File: src/rtl/uart_rx_fifo_if.sv
// Register-interface side of the UART receive FIFO: byte capture, pop port,
// status and interrupt signals bundled for one connection.
interface uart_rx_fifo_if #(
  parameter int unsigned ADDR_W = 4
);
  logic              rx_end;
  logic [7:0]        rx_data;
  logic              rd_en;
  logic [7:0]        rd_data;
  logic              rd_valid;
  logic              flush;
  logic              ovr_clr;
  logic [ADDR_W:0]   thresh;
  logic              empty;
  logic              full;
  logic [ADDR_W:0]   level;
  logic              overrun;
  logic              irq;

  modport master (
    output rx_end, rx_data, rd_en, flush, ovr_clr, thresh,
    input  rd_data, rd_valid, empty, full, level, overrun, irq
  );

  modport slave (
    input  rx_end, rx_data, rd_en, flush, ovr_clr, thresh,
    output rd_data, rd_valid, empty, full, level, overrun, irq
  );
endinterface

File: src/rtl/uart_rx_fifo.sv
// UART receive byte FIFO with level, empty/full, sticky overrun and optional
// level/overrun interrupt (enabled by defining UART_RX_FIFO_IRQ_EN).
module uart_rx_fifo #(
  parameter int unsigned DEPTH  = 16,
  parameter int unsigned ADDR_W = 4
) (
  input logic           clk,
  input logic           reset,
  uart_rx_fifo_if.slave bus
);

  localparam int unsigned LVL_W = ADDR_W + 1;

  logic [7:0]        mem [DEPTH];
  logic [ADDR_W-1:0] wr_ptr;
  logic [ADDR_W-1:0] rd_ptr;
  logic [LVL_W-1:0]  level_q;
  logic [LVL_W-1:0]  level_next;
  logic              empty_q;
  logic              full_q;
  logic              overrun_q;
  logic              overrun_next;
  logic              irq_q;
  logic              irq_next;
  logic [7:0]        rd_data_q;
  logic              rd_valid_q;
  logic              wr_req;
  logic              rd_req;
  logic              do_wr;
  logic              do_rd;
  logic              ovr_set;

  // Flush masks both requests; a full write is accepted only if a pop frees the slot.
  always_comb begin
    wr_req       = 1'b0;
    rd_req       = 1'b0;
    do_wr        = 1'b0;
    do_rd        = 1'b0;
    ovr_set      = 1'b0;
    level_next   = level_q;
    overrun_next = overrun_q;

    wr_req  = bus.rx_end && !bus.flush;
    rd_req  = bus.rd_en && !bus.flush;
    do_rd   = rd_req && !empty_q;
    do_wr   = wr_req && (!full_q || do_rd);
    ovr_set = wr_req && full_q && !do_rd;

    if (bus.flush) begin
      level_next = '0;
    end else if (do_wr && !do_rd) begin
      level_next = level_q + LVL_W'(1);
    end else if (do_rd && !do_wr) begin
      level_next = level_q - LVL_W'(1);
    end

    overrun_next = ovr_set || (overrun_q && !bus.ovr_clr);
  end

`ifdef UART_RX_FIFO_IRQ_EN
  assign irq_next = ((bus.thresh != '0) && (level_next >= bus.thresh)) || overrun_next;
`else
  logic thresh_unused;
  assign thresh_unused = ^bus.thresh;
  assign irq_next      = 1'b0;
`endif

  // Pointers, level and status flags.
  always_ff @(posedge clk or posedge reset) begin
    if (reset) begin
      wr_ptr     <= '0;
      rd_ptr     <= '0;
      level_q    <= '0;
      empty_q    <= 1'b1;
      full_q     <= 1'b0;
      overrun_q  <= 1'b0;
      irq_q      <= 1'b0;
      rd_data_q  <= 8'h00;
      rd_valid_q <= 1'b0;
    end else begin
      if (bus.flush) begin
        wr_ptr <= '0;
        rd_ptr <= '0;
      end else begin
        if (do_wr) wr_ptr <= wr_ptr + ADDR_W'(1);
        if (do_rd) rd_ptr <= rd_ptr + ADDR_W'(1);
      end
      level_q    <= level_next;
      empty_q    <= (level_next == '0);
      full_q     <= (level_next == LVL_W'(DEPTH));
      overrun_q  <= overrun_next;
      irq_q      <= irq_next;
      rd_valid_q <= do_rd;
      if (do_rd) rd_data_q <= mem[rd_ptr];
    end
  end

  // Storage has no reset; a full read+write hits the same slot, old byte is read first.
  always_ff @(posedge clk) begin
    if (do_wr) mem[wr_ptr] <= bus.rx_data;
  end

  assign bus.rd_data  = rd_data_q;
  assign bus.rd_valid = rd_valid_q;
  assign bus.level    = level_q;
  assign bus.empty    = empty_q;
  assign bus.full     = full_q;
  assign bus.overrun  = overrun_q;
  assign bus.irq      = irq_q;

endmodule

File: src/flat_wrapper.sv
// flat-port wrapper written by rule: the top's interface ports become plain ports
module uart_rx_fifo_flat 
#(
  parameter int unsigned DEPTH  = 16,
  parameter int unsigned ADDR_W = 4
)
  (clk, reset, bus_rx_end, bus_rx_data, bus_rd_en, bus_flush, bus_ovr_clr, bus_thresh, bus_rd_data, bus_rd_valid, bus_empty, bus_full, bus_level, bus_overrun, bus_irq);
  uart_rx_fifo_if #(.ADDR_W(ADDR_W)) bus_i ();
  input logic clk;
  input logic reset;
  input wire logic [$bits(bus_i.rx_end)-1:0] bus_rx_end;
  input wire logic [$bits(bus_i.rx_data)-1:0] bus_rx_data;
  input wire logic [$bits(bus_i.rd_en)-1:0] bus_rd_en;
  input wire logic [$bits(bus_i.flush)-1:0] bus_flush;
  input wire logic [$bits(bus_i.ovr_clr)-1:0] bus_ovr_clr;
  input wire logic [$bits(bus_i.thresh)-1:0] bus_thresh;
  output wire logic [$bits(bus_i.rd_data)-1:0] bus_rd_data;
  output wire logic [$bits(bus_i.rd_valid)-1:0] bus_rd_valid;
  output wire logic [$bits(bus_i.empty)-1:0] bus_empty;
  output wire logic [$bits(bus_i.full)-1:0] bus_full;
  output wire logic [$bits(bus_i.level)-1:0] bus_level;
  output wire logic [$bits(bus_i.overrun)-1:0] bus_overrun;
  output wire logic [$bits(bus_i.irq)-1:0] bus_irq;
  assign bus_i.rx_end = bus_rx_end;
  assign bus_i.rx_data = bus_rx_data;
  assign bus_i.rd_en = bus_rd_en;
  assign bus_i.flush = bus_flush;
  assign bus_i.ovr_clr = bus_ovr_clr;
  assign bus_i.thresh = bus_thresh;
  assign bus_rd_data = bus_i.rd_data;
  assign bus_rd_valid = bus_i.rd_valid;
  assign bus_empty = bus_i.empty;
  assign bus_full = bus_i.full;
  assign bus_level = bus_i.level;
  assign bus_overrun = bus_i.overrun;
  assign bus_irq = bus_i.irq;
  uart_rx_fifo #(.DEPTH(DEPTH), .ADDR_W(ADDR_W)) u_core (.clk(clk), .reset(reset), .bus(bus_i));
endmodule
File: config.mk
export PLATFORM = asap7
export DESIGN_NAME = uart_rx_fifo_flat
export DESIGN_NICKNAME = d
export VERILOG_FILES = /design/src/rtl/uart_rx_fifo_if.sv /design/src/rtl/uart_rx_fifo.sv /design/src/flat_wrapper.sv
export SDC_FILE = /design/constraint.sdc
export NUM_CORES = 1
export LEC_CHECK = 0
export BUFFER_PORTS_ARGS = -buffer_cell BUFx2_ASAP7_75t_R
export CAP_MARGIN = 10
export CORE_MARGIN = 1
export CORE_UTILIZATION = 51
export CORNER = TC
export CTS_BUF_LIST = BUFx16f_ASAP7_75t_R
export DETAILED_ROUTE_END_ITERATION = 7
export PLACE_DENSITY = 0.78
export SETUP_SLACK_MARGIN = 10.0
export SYNTH_ARGS = -nofsm -noshare
export SYNTH_HDL_FRONTEND = slang
export SYNTH_SLANG_ARGS = --single-unit
File: constraint.sdc
# times in ps, capacitances in fF
create_clock -name clk -period 280 [get_ports clk]
set_input_delay 0 -clock clk [delete_from_list [all_inputs] [get_ports clk]]
set_output_delay 0 -clock clk [all_outputs]
set_load 2 [all_outputs]
# == After elaboration in Yosys (flattened, before gate mapping) ==
# Memory sizes are Yosys's and may differ from the RTL's. A register that Yosys moved wholly into a read port is not among the register bits.
# Cells that the tools add are included.
# word_totals
reg_bits,17
mem_bits_rw,128
input_bits,19
word_cells,42
mem_count,1
# mem_list
name,words,word_bits,rd,rd_clocked_by_memory_dff,write_ports,line_no,text
u_core.mem,16,8,1,1,1,uart_rx_fifo.sv:14,logic [7:0] mem [DEPTH];
# classes
add_sub_neg,4
eq_ne,1
mux,9
reduce_logical,20
# op_table
operator,count
2-to-1 mux 4 bit,4
2-to-1 mux 5 bit,3
logical AND 1 bit,9
adder 4 x 1 -> 4 bit (second input constant),2
zero test 1 bit,6
adder 5 x 1 -> 5 bit (second input constant),1
equality test 5 bit (second input constant),1
zero test 5 bit,1
subtractor 5 x 1 -> 5 bit (second input constant),1
nonzero test 2 bit,2
logical OR 1 bit,2
2-to-1 mux 1 bit,2

# == Depth between registers and ports, before layout ==
# Gate-level depths: netlist of run 1.
# logic_depth
depth_word,11
mapped_depth,8
depth_no_buf,6

# == Worst setup path after synthesis of run 1 ==
# OpenSTA, ideal clock, no wires.
# synth_timing
path_kind,register to register
startpoint,"reg u_core.empty_q, in the netlist u_core.bus.empty"
endpoint,mem u_core.mem[12][5]
setup_time_ps,18.0
t_arrival_ps,257.2
t_required_ps,262.0
path_slack_ps,4.8
path_stages_with_launch,8
path_cell_list,DFFASRHQNx1 AOI21x1 OR4x1 OR4x1 BUFx3 BUFx4f NAND2x1 OA21x2
# synth_via
elab_chain_cells,6
# synth_rtl
element,line_no,text
"start, declared",uart_rx_fifo.sv:19,logic empty_q;
"start signal, assigned",uart_rx_fifo.sv:89,empty_q <= (level_next == '0);
zero test 1 bit,uart_rx_fifo.sv:45,do_rd = rd_req && !empty_q;
logical AND 1 bit,uart_rx_fifo.sv:45,
logical OR 1 bit,uart_rx_fifo.sv:46,do_wr = wr_req && (!full_q || do_rd);
logical AND 1 bit,uart_rx_fifo.sv:46,
2-to-1 mux 1 bit,uart_rx_fifo.sv:100,if (do_wr) mem[wr_ptr] <= bus.rx_data;
2-to-1 mux 1 bit (not written as such),uart_rx_fifo.sv:100,
"end, declared",uart_rx_fifo.sv:14,
# Every way passes these cells.

# == Worst setup path after layout of run 1 ==
# layout_timing
startpoint,"reg u_core.empty_q, in the netlist u_core.bus.empty"
endpoint,mem u_core.mem[12][6]
# Same word-level chain as after synthesis.

==> results of run 1 <==
-- worst max-delay path: cells and delay by family, from the launching register on --
| kind | cells | cell delay [ps] |
|---|---|---|
| flops | 1 | 73 |
| simple gates | 3 | 112 |
| compound gates | 2 | 40 |
| buf+inv | 1 | 32 |
-- metal layers --
layer  GRT usage (%)  vias up
M3              19.1      432
M2              23.0     4161
M4              1.90       37
M7                 0        -
M6                 0        0
M5              2.27        0
M1                 -     2956
-- stage by stage --
step	hold slack [ps]	std cells	total power, mW	setup TNS, ps
final	3.82	1057	2.07	-0.888
after floorplan	8.20	871	1.22	0
after global routing	1.61	1057	2.12	-46.3
after detailed placement	21.1	983	1.30	-1.19
after CTS	1.30	1044	2.04	0
after global placement	20.3	983	1.30	-6.88
-- power breakdown --
| part | switching, mW | internal [mW] |
|---|---|---|
| combinational | 0.235 | 0.275 |
| sequential | 0.0619 | 0.776 |
| clock | 0.290 | 0.433 |
-- flip-flops by register name, indices dropped and copies added (netlist names) --
name                 count
u_core.bus.rd_valid      1
u_core.wr_ptr            4
u_core.bus.level         5
u_core.rd_ptr            4
u_core.bus.overrun       1
u_core.mem             128
u_core.bus.empty         1
u_core.bus.full          1
u_core.bus.rd_data       8
-- synthesized netlist by cell type, types with 3 or more instances --
cell / instances / share of area (%)
AND2x4: 4 / 0.54
INVx1: 88 / 3.6
BUFx3: 13 / 1.0
AO21x2: 3 / 0.28
NOR2x1: 106 / 8.6
AND3x1: 32 / 2.6
AO21x1: 116 / 9.4
OR4x1: 8 / 0.75
BUFx2: 34 / 2.3
BUFx6f: 16 / 2.2
AND2x2: 17 / 1.4
DFFASRHQNx1: 25 / 8.7
NAND2x1: 87 / 7.0
XNOR2x2: 6 / 0.89
OA21x2: 28 / 2.6
OAI21x1: 11 / 1.2
AND4x1: 5 / 0.47
OA211x2: 64 / 6.9
DFFHQNx1: 128 / 34
OR3x1: 36 / 2.9
-- logic make-up (layout without fill, tap and decap cells) --
kind of cell / Yosys count / count (layout)
XOR/XNOR: 6 / 6
buffers and inverters: 157 / 237
other: 2 / 26
flip-flops: 153 / 153
AO/OA/AOI/OAI: 227 / 227
AND/OR/NAND/NOR: 302 / 302
-- worst max-delay path by stage --
stage	end	start
after detailed placement	u_core.bus.rd_data[3]	u_core.rd_ptr[1]
after global routing	u_core.mem[12][0]	u_core.bus.empty
after CTS	u_core.mem[4][6]	u_core.bus.empty
final	u_core.mem[12][6]	u_core.bus.empty
after global placement	u_core.bus.rd_data[3]	u_core.rd_ptr[1]
after floorplan	u_core.mem[12][5]	u_core.bus.empty
-- final cells by class --
type | instances | area, um2
well taps | 106 | 3.09
clock buffers | 17 | 5.45
fillers | 1005 | 82.0
tie cells | 26 | 1.14
flip-flops and latches | 153 | 46.8
clock inverters | 15 | 1.09
repair buffers | 114 | 11.7
multi-input cells | 535 | 52.5
inverters | 91 | 4.07
-- placed cells by master (no fill, tap or decap), types with 29 or more instances in the layout --
master	instances
AND3x1	29
AO21x1	116
BUFx2	52
DFFHQNx1	128
INVx1	89
NAND2x1	67
NOR2x1	103
OA211x2	64
OR3x1	36
-- what timing repair did --
action / 4_1_cts / 5_1_grt
gates cloned: 4 / 9
resized for setup: 3 / 54
endpoints found under the hold margin: 133 / 0
setup endpoints to repair: 24 / 92
pin swaps: 1 / 31
hold buffers: 21 / 0
setup buffers: 4 / 4
==> key figures, run 1 <==
Run status
  • Violations in the final reports: setup timing
  • Status: complete, but fails checks

Die
  • DIE AREA: 275 um2
  • Area of the core: 208 um2
  • # IOs: 37
  • Die W: 16.6 um
  • Die Y-Extent: 16.6 um
  • Rows: 53
  • Initial core utilization: 52.1%

Synthesis
  • Post-Syn Instances: 847
  • Xor/xnor share of the synthesized area: 0.888%
  • Adder-Cell Fraction of Synth Area: 0%
  • Simple-gate share of the synthesized area: 25.2%
  • Yosys reg bits: 153
  • Main combinational cell family by area after synthesis: simple AND/OR/NAND/NOR gates
  • Count of cell types in the netlist: 35
  • Post-synthesis cell area: 108 um2
  • Post-Syn Area per Cell: 0.128 um2
  • Post-synth top flop: DFFHQNx1
  • Post-synthesis sequential area ratio: 43.2%
  • Synth warn: 1
  • FFs w/ async S/R, synth: 16.3%
  • Compound-cell area share of the yosys netlist: 20.9%

Layout
  • Antenna Cells: 0
  • Nets: 957
  • Share of cells above drive strength 1: 31.7%
  • Fin area: 126 um2
  • Syn-to-layout area delta: 16.1%
  • Layout Utilization: 60.5%

Power and ir drop
  • VDD IR max: 8.49 mV
  • PwrDens: 16,500 nW/um2
  • Lkg Pwr: 125 nW

Critical path
  • CP Cell Sequence: AOI21x1, OR4x1, OR4x1, BUFx6f, NAND2x2, OA21x2
  • CP Max Fanout: 8
  • R2R Setup Slk: -0.6 ps
  • Slowest-stage cell, CP: DFFASRHQNx1
  • Worst r2r dst: u_core.mem[12][6]
  • CP startpoint kind: flip-flop
  • CP most frequent cell: OR4x1
  • Critical path endpoint category: flip-flop
  • Reg2Reg Depth: 6
  • Critical setup path kind: reg -> reg
  • WP data required: 324 ps
  • CP max stage delay: 73 ps
  • Crit path arrival time: 325 ps
  • R2R Path Start: u_core.bus.empty

Clocking
  • CTS tree: done
  • Deepest clock path buffer count: 2
  • Worst-path clk slew: 12 ps
  • Worst-Skew Late Latency: 60 ps
  • CTS H-tree lvls: 4
  • Total CTS buffers: 17
  • Total clock sinks: 153
  • CTS Root Cell: BUFx16f

Timing
  • RSZ-0062 raised after global routing: yes
  • Finish-stage setup viols: 2
  • Hold Vio Cnt, Final: 0
  • PnR worst setup slack: -0.557 ps
  • Worst clock skew: 5.99 ps
  • Max_slew headroom: 74.8%
  • Final min period: 281 ps
  • Worst-margin pin slew: 80.7 ps
  • Max Freq: 3560 MHz
  • Final period util: 100%
  • Final-report max-slew violation count: 0

Route
  • Detailed-route DRC error count: 0
  • Drt first pass iters: 3
  • Detail-routed via count per cell: 7.18
  • Detail Route Antenna Nets: 0
  • M4 wire length: 227 um
  • DR vias: 7,586
  • M2 wire length: 840 um
  • Routed M3 length: 1.13 mm
  • Initial DRC count: 165
  • WL final: 2.24 mm
  • Max layer used: M5
  • Wire per inst: 2.12 um

Flow run
  • Max-cap violations: 0

Worst hold path
  • Hold depth: 4
  • Worst hold path class: in -> reg
  • Hold Crit Endpoint: u_core.mem[1][6]
  • Hold Path Origin: bus_rx_data[6]

Placed design
  • GP Congestion: 0.585
  • Pre-CTS WS: -1.10 ps
  • DP Area: 113 um2
  • Detailed placer's ending HPWL: 1.38 mm
  • I/O Buffers: 30

Global routing
  • Largest net degree at the start of global routing: 24
  • Number of global-route vias before repair: 6,700
  • GRT Total Usage: 9.53%
  • First-pass GRT wire length: 3.38 mm
  • Remaining global-route overflow: 0
No activity file was read; power rests on OpenSTA's default activity.
==> run 2: changes to the inputs <==
Settings changed: GPL_ROUTABILITY_DRIVEN set to 0, PLACE_DENSITY 0.78 to 0.77, SKIP_CTS_REPAIR_TIMING set to 1.
==> run 2 against run 1 <==
  * The flow now finishes without violations
  * Die area stayed put
  * Non-clock buffer count is 20 lower
  * Count of clock-buffer cells in the layout is 3 higher
  * Critical path depth stayed put
  * Cell count is 2.0% lower
  * Critical endpoint is now u_core.mem[4][5]
==> key figures, run 2 (synthesized netlist as in run 1, its figures left out) <==
Run status
  • Status: finished clean

Placed design
  • I/O Buffers: 30
  • DP Area: 112 um2
  • Detailed placer's ending HPWL: 1.32 mm

Layout
  • FF/Latch Area: 46.8 um2
  • Fill count: 985
  • Commonest cells after routing, fill and taps aside: 128 x DFFHQNx1, 116 x AO21x1, 105 x NOR2x1
  • Multi-input combinational cell area: 52.5 um2
  • Antenna Cells: 0
  • Nets: 937
  • Biggest register: u_core.mem
  • Fin area: 124 um2
  • Layout Utilization: 59.7%
  • Share of cells above drive strength 1: 30.0%
  • Commonest non-fill, non-tap cell in the layout: DFFHQNx1
  • Syn-to-layout area delta: 14.5%
  • Largest register FFs: 128

Power and ir drop
  • PwrDens: 16,900 nW/um2
  • Lkg Pwr: 122 nW
  • VDD IR max: 8.61 mV

Critical path
  • Critical path origin: u_core.bus.empty
  • CP bufs+invs: 1
  • Reg2Reg Depth: 6
  • CP most frequent cell: AO21x2
  • WP depth: 6
  • WP data required: 332 ps
  • R2R Path Start: u_core.bus.empty
  • Top delay family on crit path: simple AND/OR/NAND/NOR gates
  • Slowest-stage cell, CP: DFFASRHQNx1
  • CP Cell Sequence: AO21x2, AND4x2, AND4x1, BUFx6f, NOR2x1, AO21x2
  • R2R Setup Slk: 1 ps
  • CP Max Fanout: 16
  • Critical setup path kind: reg -> reg
  • CP startpoint kind: flip-flop
  • Critical path endpoint category: flip-flop
  • Crit path arrival time: 330 ps
  • CP max stage delay: 74 ps

Clocking
  • Worst-path clk slew: 12 ps
  • Deepest clock path buffer count: 2
  • Worst-Skew Late Latency: 62 ps
  • CTS H-tree lvls: 4
  • CTS tree: done
  • Total CTS buffers: 17
  • CTS Root Cell: BUFx16f
  • Total clock sinks: 153

Die
  • Rows: 53
  • Die W: 16.6 um
  • Initial core utilization: 52.1%
  • # IOs: 37
  • DIE AREA: 275 um2
  • Area of the core: 208 um2
  • Die Y-Extent: 16.6 um

Timing
  • RSZ-0062 raised after global routing: yes
  • Worst clock skew: 7.97 ps
  • Hold Vio Cnt, Final: 0
  • Worst-margin pin slew: 135 ps
  • Finish-stage setup viols: 0
  • Final min period: 279 ps
  • Max Freq: 3590 MHz
  • Final-report max-slew violation count: 0
  • Final period util: 99.5%
  • Max_slew headroom: 57.9%

Global routing
  • M4 usage: 2.03%
  • GRT busiest layer: M2
  • First-pass GRT wire length: 3.13 mm
  • Remaining global-route overflow: 0
  • Largest net degree at the start of global routing: 47
  • GRT Total Usage: 8.79%
  • M3 global-route usage: 17.1%
  • Global-route track usage on M2: 21.9%
  • Number of global-route vias before repair: 6,267

Route
  • Initial DRC count: 140
  • WL final: 2.09 mm
  • Wire per inst: 2.02 um
  • Detail-routed via count per cell: 7.08
  • Drt first pass iters: 4
  • Detail Route Antenna Nets: 0
  • Detailed-route DRC error count: 0
  • DR vias: 7,334

Worst hold path
  • Worst hold path class: in -> async

Flow run
  • Max-cap violations: 0
[run 2: cell count changes in the layout (fill, tap and decap cells not counted), moves of 3 or more]
cell,delta
AND2x4,-3
BUFx16f,+3
BUFx4f,-5
BUFx3,-10
INVx3,-4
BUFx12f,-3
AND2x6,+3
BUFx6f,-3
[run 2: power breakdown]
| group | switching [mW] | internal (mW) |
|---|---|---|
| combinational | 0.222 | 0.251 |
| sequential | 0.0628 | 0.776 |
| clock | 0.287 | 0.500 |
| total | 0.572 | 1.53 |
[run 2: layer usage]
layer | part of all wire (%) | up-vias | wire length [um]
M5 | 1.5 | 2 | 32
M3 | 49 | 430 | 1030
M1 | - | 2915 | -
M2 | 39 | 3951 | 806
M7 | 0 | - | 0
M4 | 10 | 36 | 219
M6 | 0.19 | 0 | 4
[run 2: area by class of cell]
cell class	instances	share of cell area [%]
sequential	153	37.7
clock buffer	20	5.17
clock inverter	11	0.634
multi-input combinational	535	42.3
tap	106	2.49
timing repair buffer	94	7.53
tie	26	0.916
inverter	91	3.25
[run 2: metrics by stage]
step	power [mW]	setup WS (ps)	hold WS [ps]	setup TNS, ps	std cells
floorplan	1.22	11.4	8.20	0	871
global placement	1.29	5.72	26.9	0	976
detailed placement	1.29	5.54	27.5	0	976
CTS	2.07	-1.58	-39.3	-3.27	1007
global route	2.15	-4.61	6.81	-26.9	1036
finish	2.10	1.45	6.36	0	1036
[run 2: worst paths after layout]
kind                                         end
max                             u_core.mem[4][5]
min                             u_core.rd_ptr[1]
max reg2reg                     u_core.mem[4][5]
min reg2reg                     u_core.mem[1][6]
max in group asynchronous  u_core.bus.rd_data[4]
min in group clk               u_core.mem[14][6]
[run 2: worst min-delay path: stages]
cell	delay, ps
BUFx2	15
BUFx2	17
BUFx2	17
INVx1	53
==> run 3: changes to the inputs <==
Settings changed: RECOVER_POWER set to 25.
==> run 3 against run 2 <==
  * Flip-flop and latch count is the same
  * Worst hold slack lost 0.21 ps
  * Via count is essentially flat
  * Die area is the same
  * Critical path type unchanged
  * Critical endpoint unchanged
  * Largest cell class unchanged
  * Largest power group unchanged
==> key figures, run 3 (synthesized netlist as in run 1, its figures left out) <==
Clocking
  • Total CTS buffers: 17
  • CTS tree: done
  • Total clock sinks: 153
  • CTS H-tree lvls: 4
  • Worst-path clk slew: 12 ps
  • CTS Root Cell: BUFx16f
  • Deepest clock path buffer count: 2
  • Worst-Skew Late Latency: 62 ps

Critical path
  • CP Max Fanout: 16
  • Crit path arrival time: 330 ps
  • Critical setup path kind: reg -> reg
  • Critical path endpoint category: flip-flop
  • CP startpoint kind: flip-flop
  • CP max stage delay: 74 ps
  • WP data required: 332 ps
  • CP Cell Sequence: AO21x2, AND4x2, AND4x1, BUFx6f, NOR2x1, AO21x2
  • Slowest-stage cell, CP: DFFASRHQNx1
  • CP most frequent cell: AO21x2

Timing
  • RSZ-0062 raised after global routing: yes
  • Final period util: 99.5%
  • Max_slew headroom: 58.1%
  • Final TNS setup: 0 ps
  • Hold Vio Cnt, Final: 0
  • Max Freq: 3590 MHz
  • Final-report max-slew violation count: 0
  • Worst-margin pin slew: 134 ps
  • Finish-stage setup viols: 0
  • Worst clock skew: 7.97 ps
  • Final min period: 278 ps

Power and ir drop
  • VDD IR max: 8.61 mV
  • Total power: 2.10 mW
  • PwrDens: 16,900 nW/um2
  • Flop pwr share: 40.0%
  • Net Sw Power: 572 uW
  • Combinational share of power: 22.5%
  • Clock group share of total power: 37.5%
  • Sw Ratio: 27.2%
  • Lkg Pwr: 122 nW
  • Int Pwr: 1.53 mW

Layout
  • Commonest cells after routing, fill and taps aside: 128 x DFFHQNx1, 116 x AO21x1, 105 x NOR2x1
  • Antenna Cells: 0
  • Share of cells above drive strength 1: 30.0%
  • Largest register FFs: 128
  • Biggest register: u_core.mem
  • Syn-to-layout area delta: 14.5%
  • Fill count: 986
  • Commonest non-fill, non-tap cell in the layout: DFFHQNx1
  • Nets: 937

Die
  • Die W: 16.6 um
  • Rows: 53
  • Initial core utilization: 52.1%
  • Die Y-Extent: 16.6 um
  • Area of the core: 208 um2
  • # IOs: 37
  • DIE AREA: 275 um2

Route
  • Drt first pass iters: 4
  • Detail-routed via count per cell: 7.08
  • Detailed-route DRC error count: 0
  • Detail Route Antenna Nets: 0
  • WL final: 2.09 mm
  • Wire per inst: 2.02 um
  • DR vias: 7,337
  • Initial DRC count: 140

Global routing
  • Remaining global-route overflow: 0
  • First-pass GRT wire length: 3.13 mm
  • Largest net degree at the start of global routing: 47
  • GRT Total Usage: 8.79%
  • Number of global-route vias before repair: 6,267

Run status
  • Status: finished clean

Placed design
  • Detailed placer's ending HPWL: 1.32 mm
  • I/O Buffers: 30

Flow run
  • Max-cap violations: 0

Worst hold path
  • Worst hold path class: in -> async
[run 3: cell count changes in the layout (fill, tap and decap cells not counted)]
cell	before	now
BUFx2	51	52
BUFx3	18	17
[run 3: layout make-up]
type | count | area [um2] | area share (%)
Inverter | 91 | 4.04 | 3.25
Sequential cell | 153 | 46.8 | 37.7
Tie cell | 26 | 1.14 | 0.916
Clock buffer | 20 | 6.42 | 5.17
Timing Repair Buffer | 94 | 9.33 | 7.52
Tap cell | 106 | 3.09 | 2.49
Clock inverter | 11 | 0.787 | 0.634
Multi-Input combinational cell | 535 | 52.5 | 42.3
[run 3: power groups by stage]
stage	clock network, mW	registers, mW	logic (mW)
4_1_cts	0.790	0.838	0.446
3_3_place_gp	0	0.851	0.440
5_1_grt	0.812	0.843	0.493
6_report	0.787	0.839	0.473
2_1_floorplan	0	0.845	0.370
3_5_place_dp	0	0.851	0.443
[run 3: through the flow]
stage / hold slack (ps) / setup slack, ps / utilization, % / instances / area (um2)
final: 6.15 / 1.52 / 59.7 / 1036 / 124
after global routing: 6.81 / -4.61 / 59.7 / 1036 / 124
after CTS: -39.3 / -1.58 / 57.5 / 1007 / 119
after detailed placement: 27.5 / 5.54 / 54.0 / 976 / 112
after global placement: 26.9 / 5.72 / 54.0 / 976 / 112
after floorplan: 8.20 / 11.4 / - / 871 / 110
[run 3: worst max-delay path, delay by kind of cell (launching register included)]
kind / cells / cell delay (ps)
DFF: 1 / 74
AOI/OAI and AO/OA: 2 / 62
buffers and inverters: 1 / 27
and+or+nand+nor: 3 / 101
[run 3: per-layer routing]
layer	vias up	global-route usage [%]	wire, um
M5	2	1.89	32
M6	0	0	4
M3	430	17.1	1030
M1	2915	-	-
M2	3954	21.9	806
M4	36	2.03	219
M7	-	0	0
[run 3: final timing paths]
check,start,endpoint,slack [ps],cells past startpoint
setup / recovery,u_core.bus.empty,u_core.mem[4][5],2,6
hold / removal,reset,u_core.rd_ptr[1],6,4
setup reg to reg,u_core.bus.empty,u_core.mem[4][5],2,6
hold reg to reg,u_core.mem[1][6],u_core.mem[1][6],66,2
max in group asynchronous,reset,u_core.bus.rd_data[4],181,5
min in group clk,bus_rx_data[6],u_core.mem[14][6],8,3
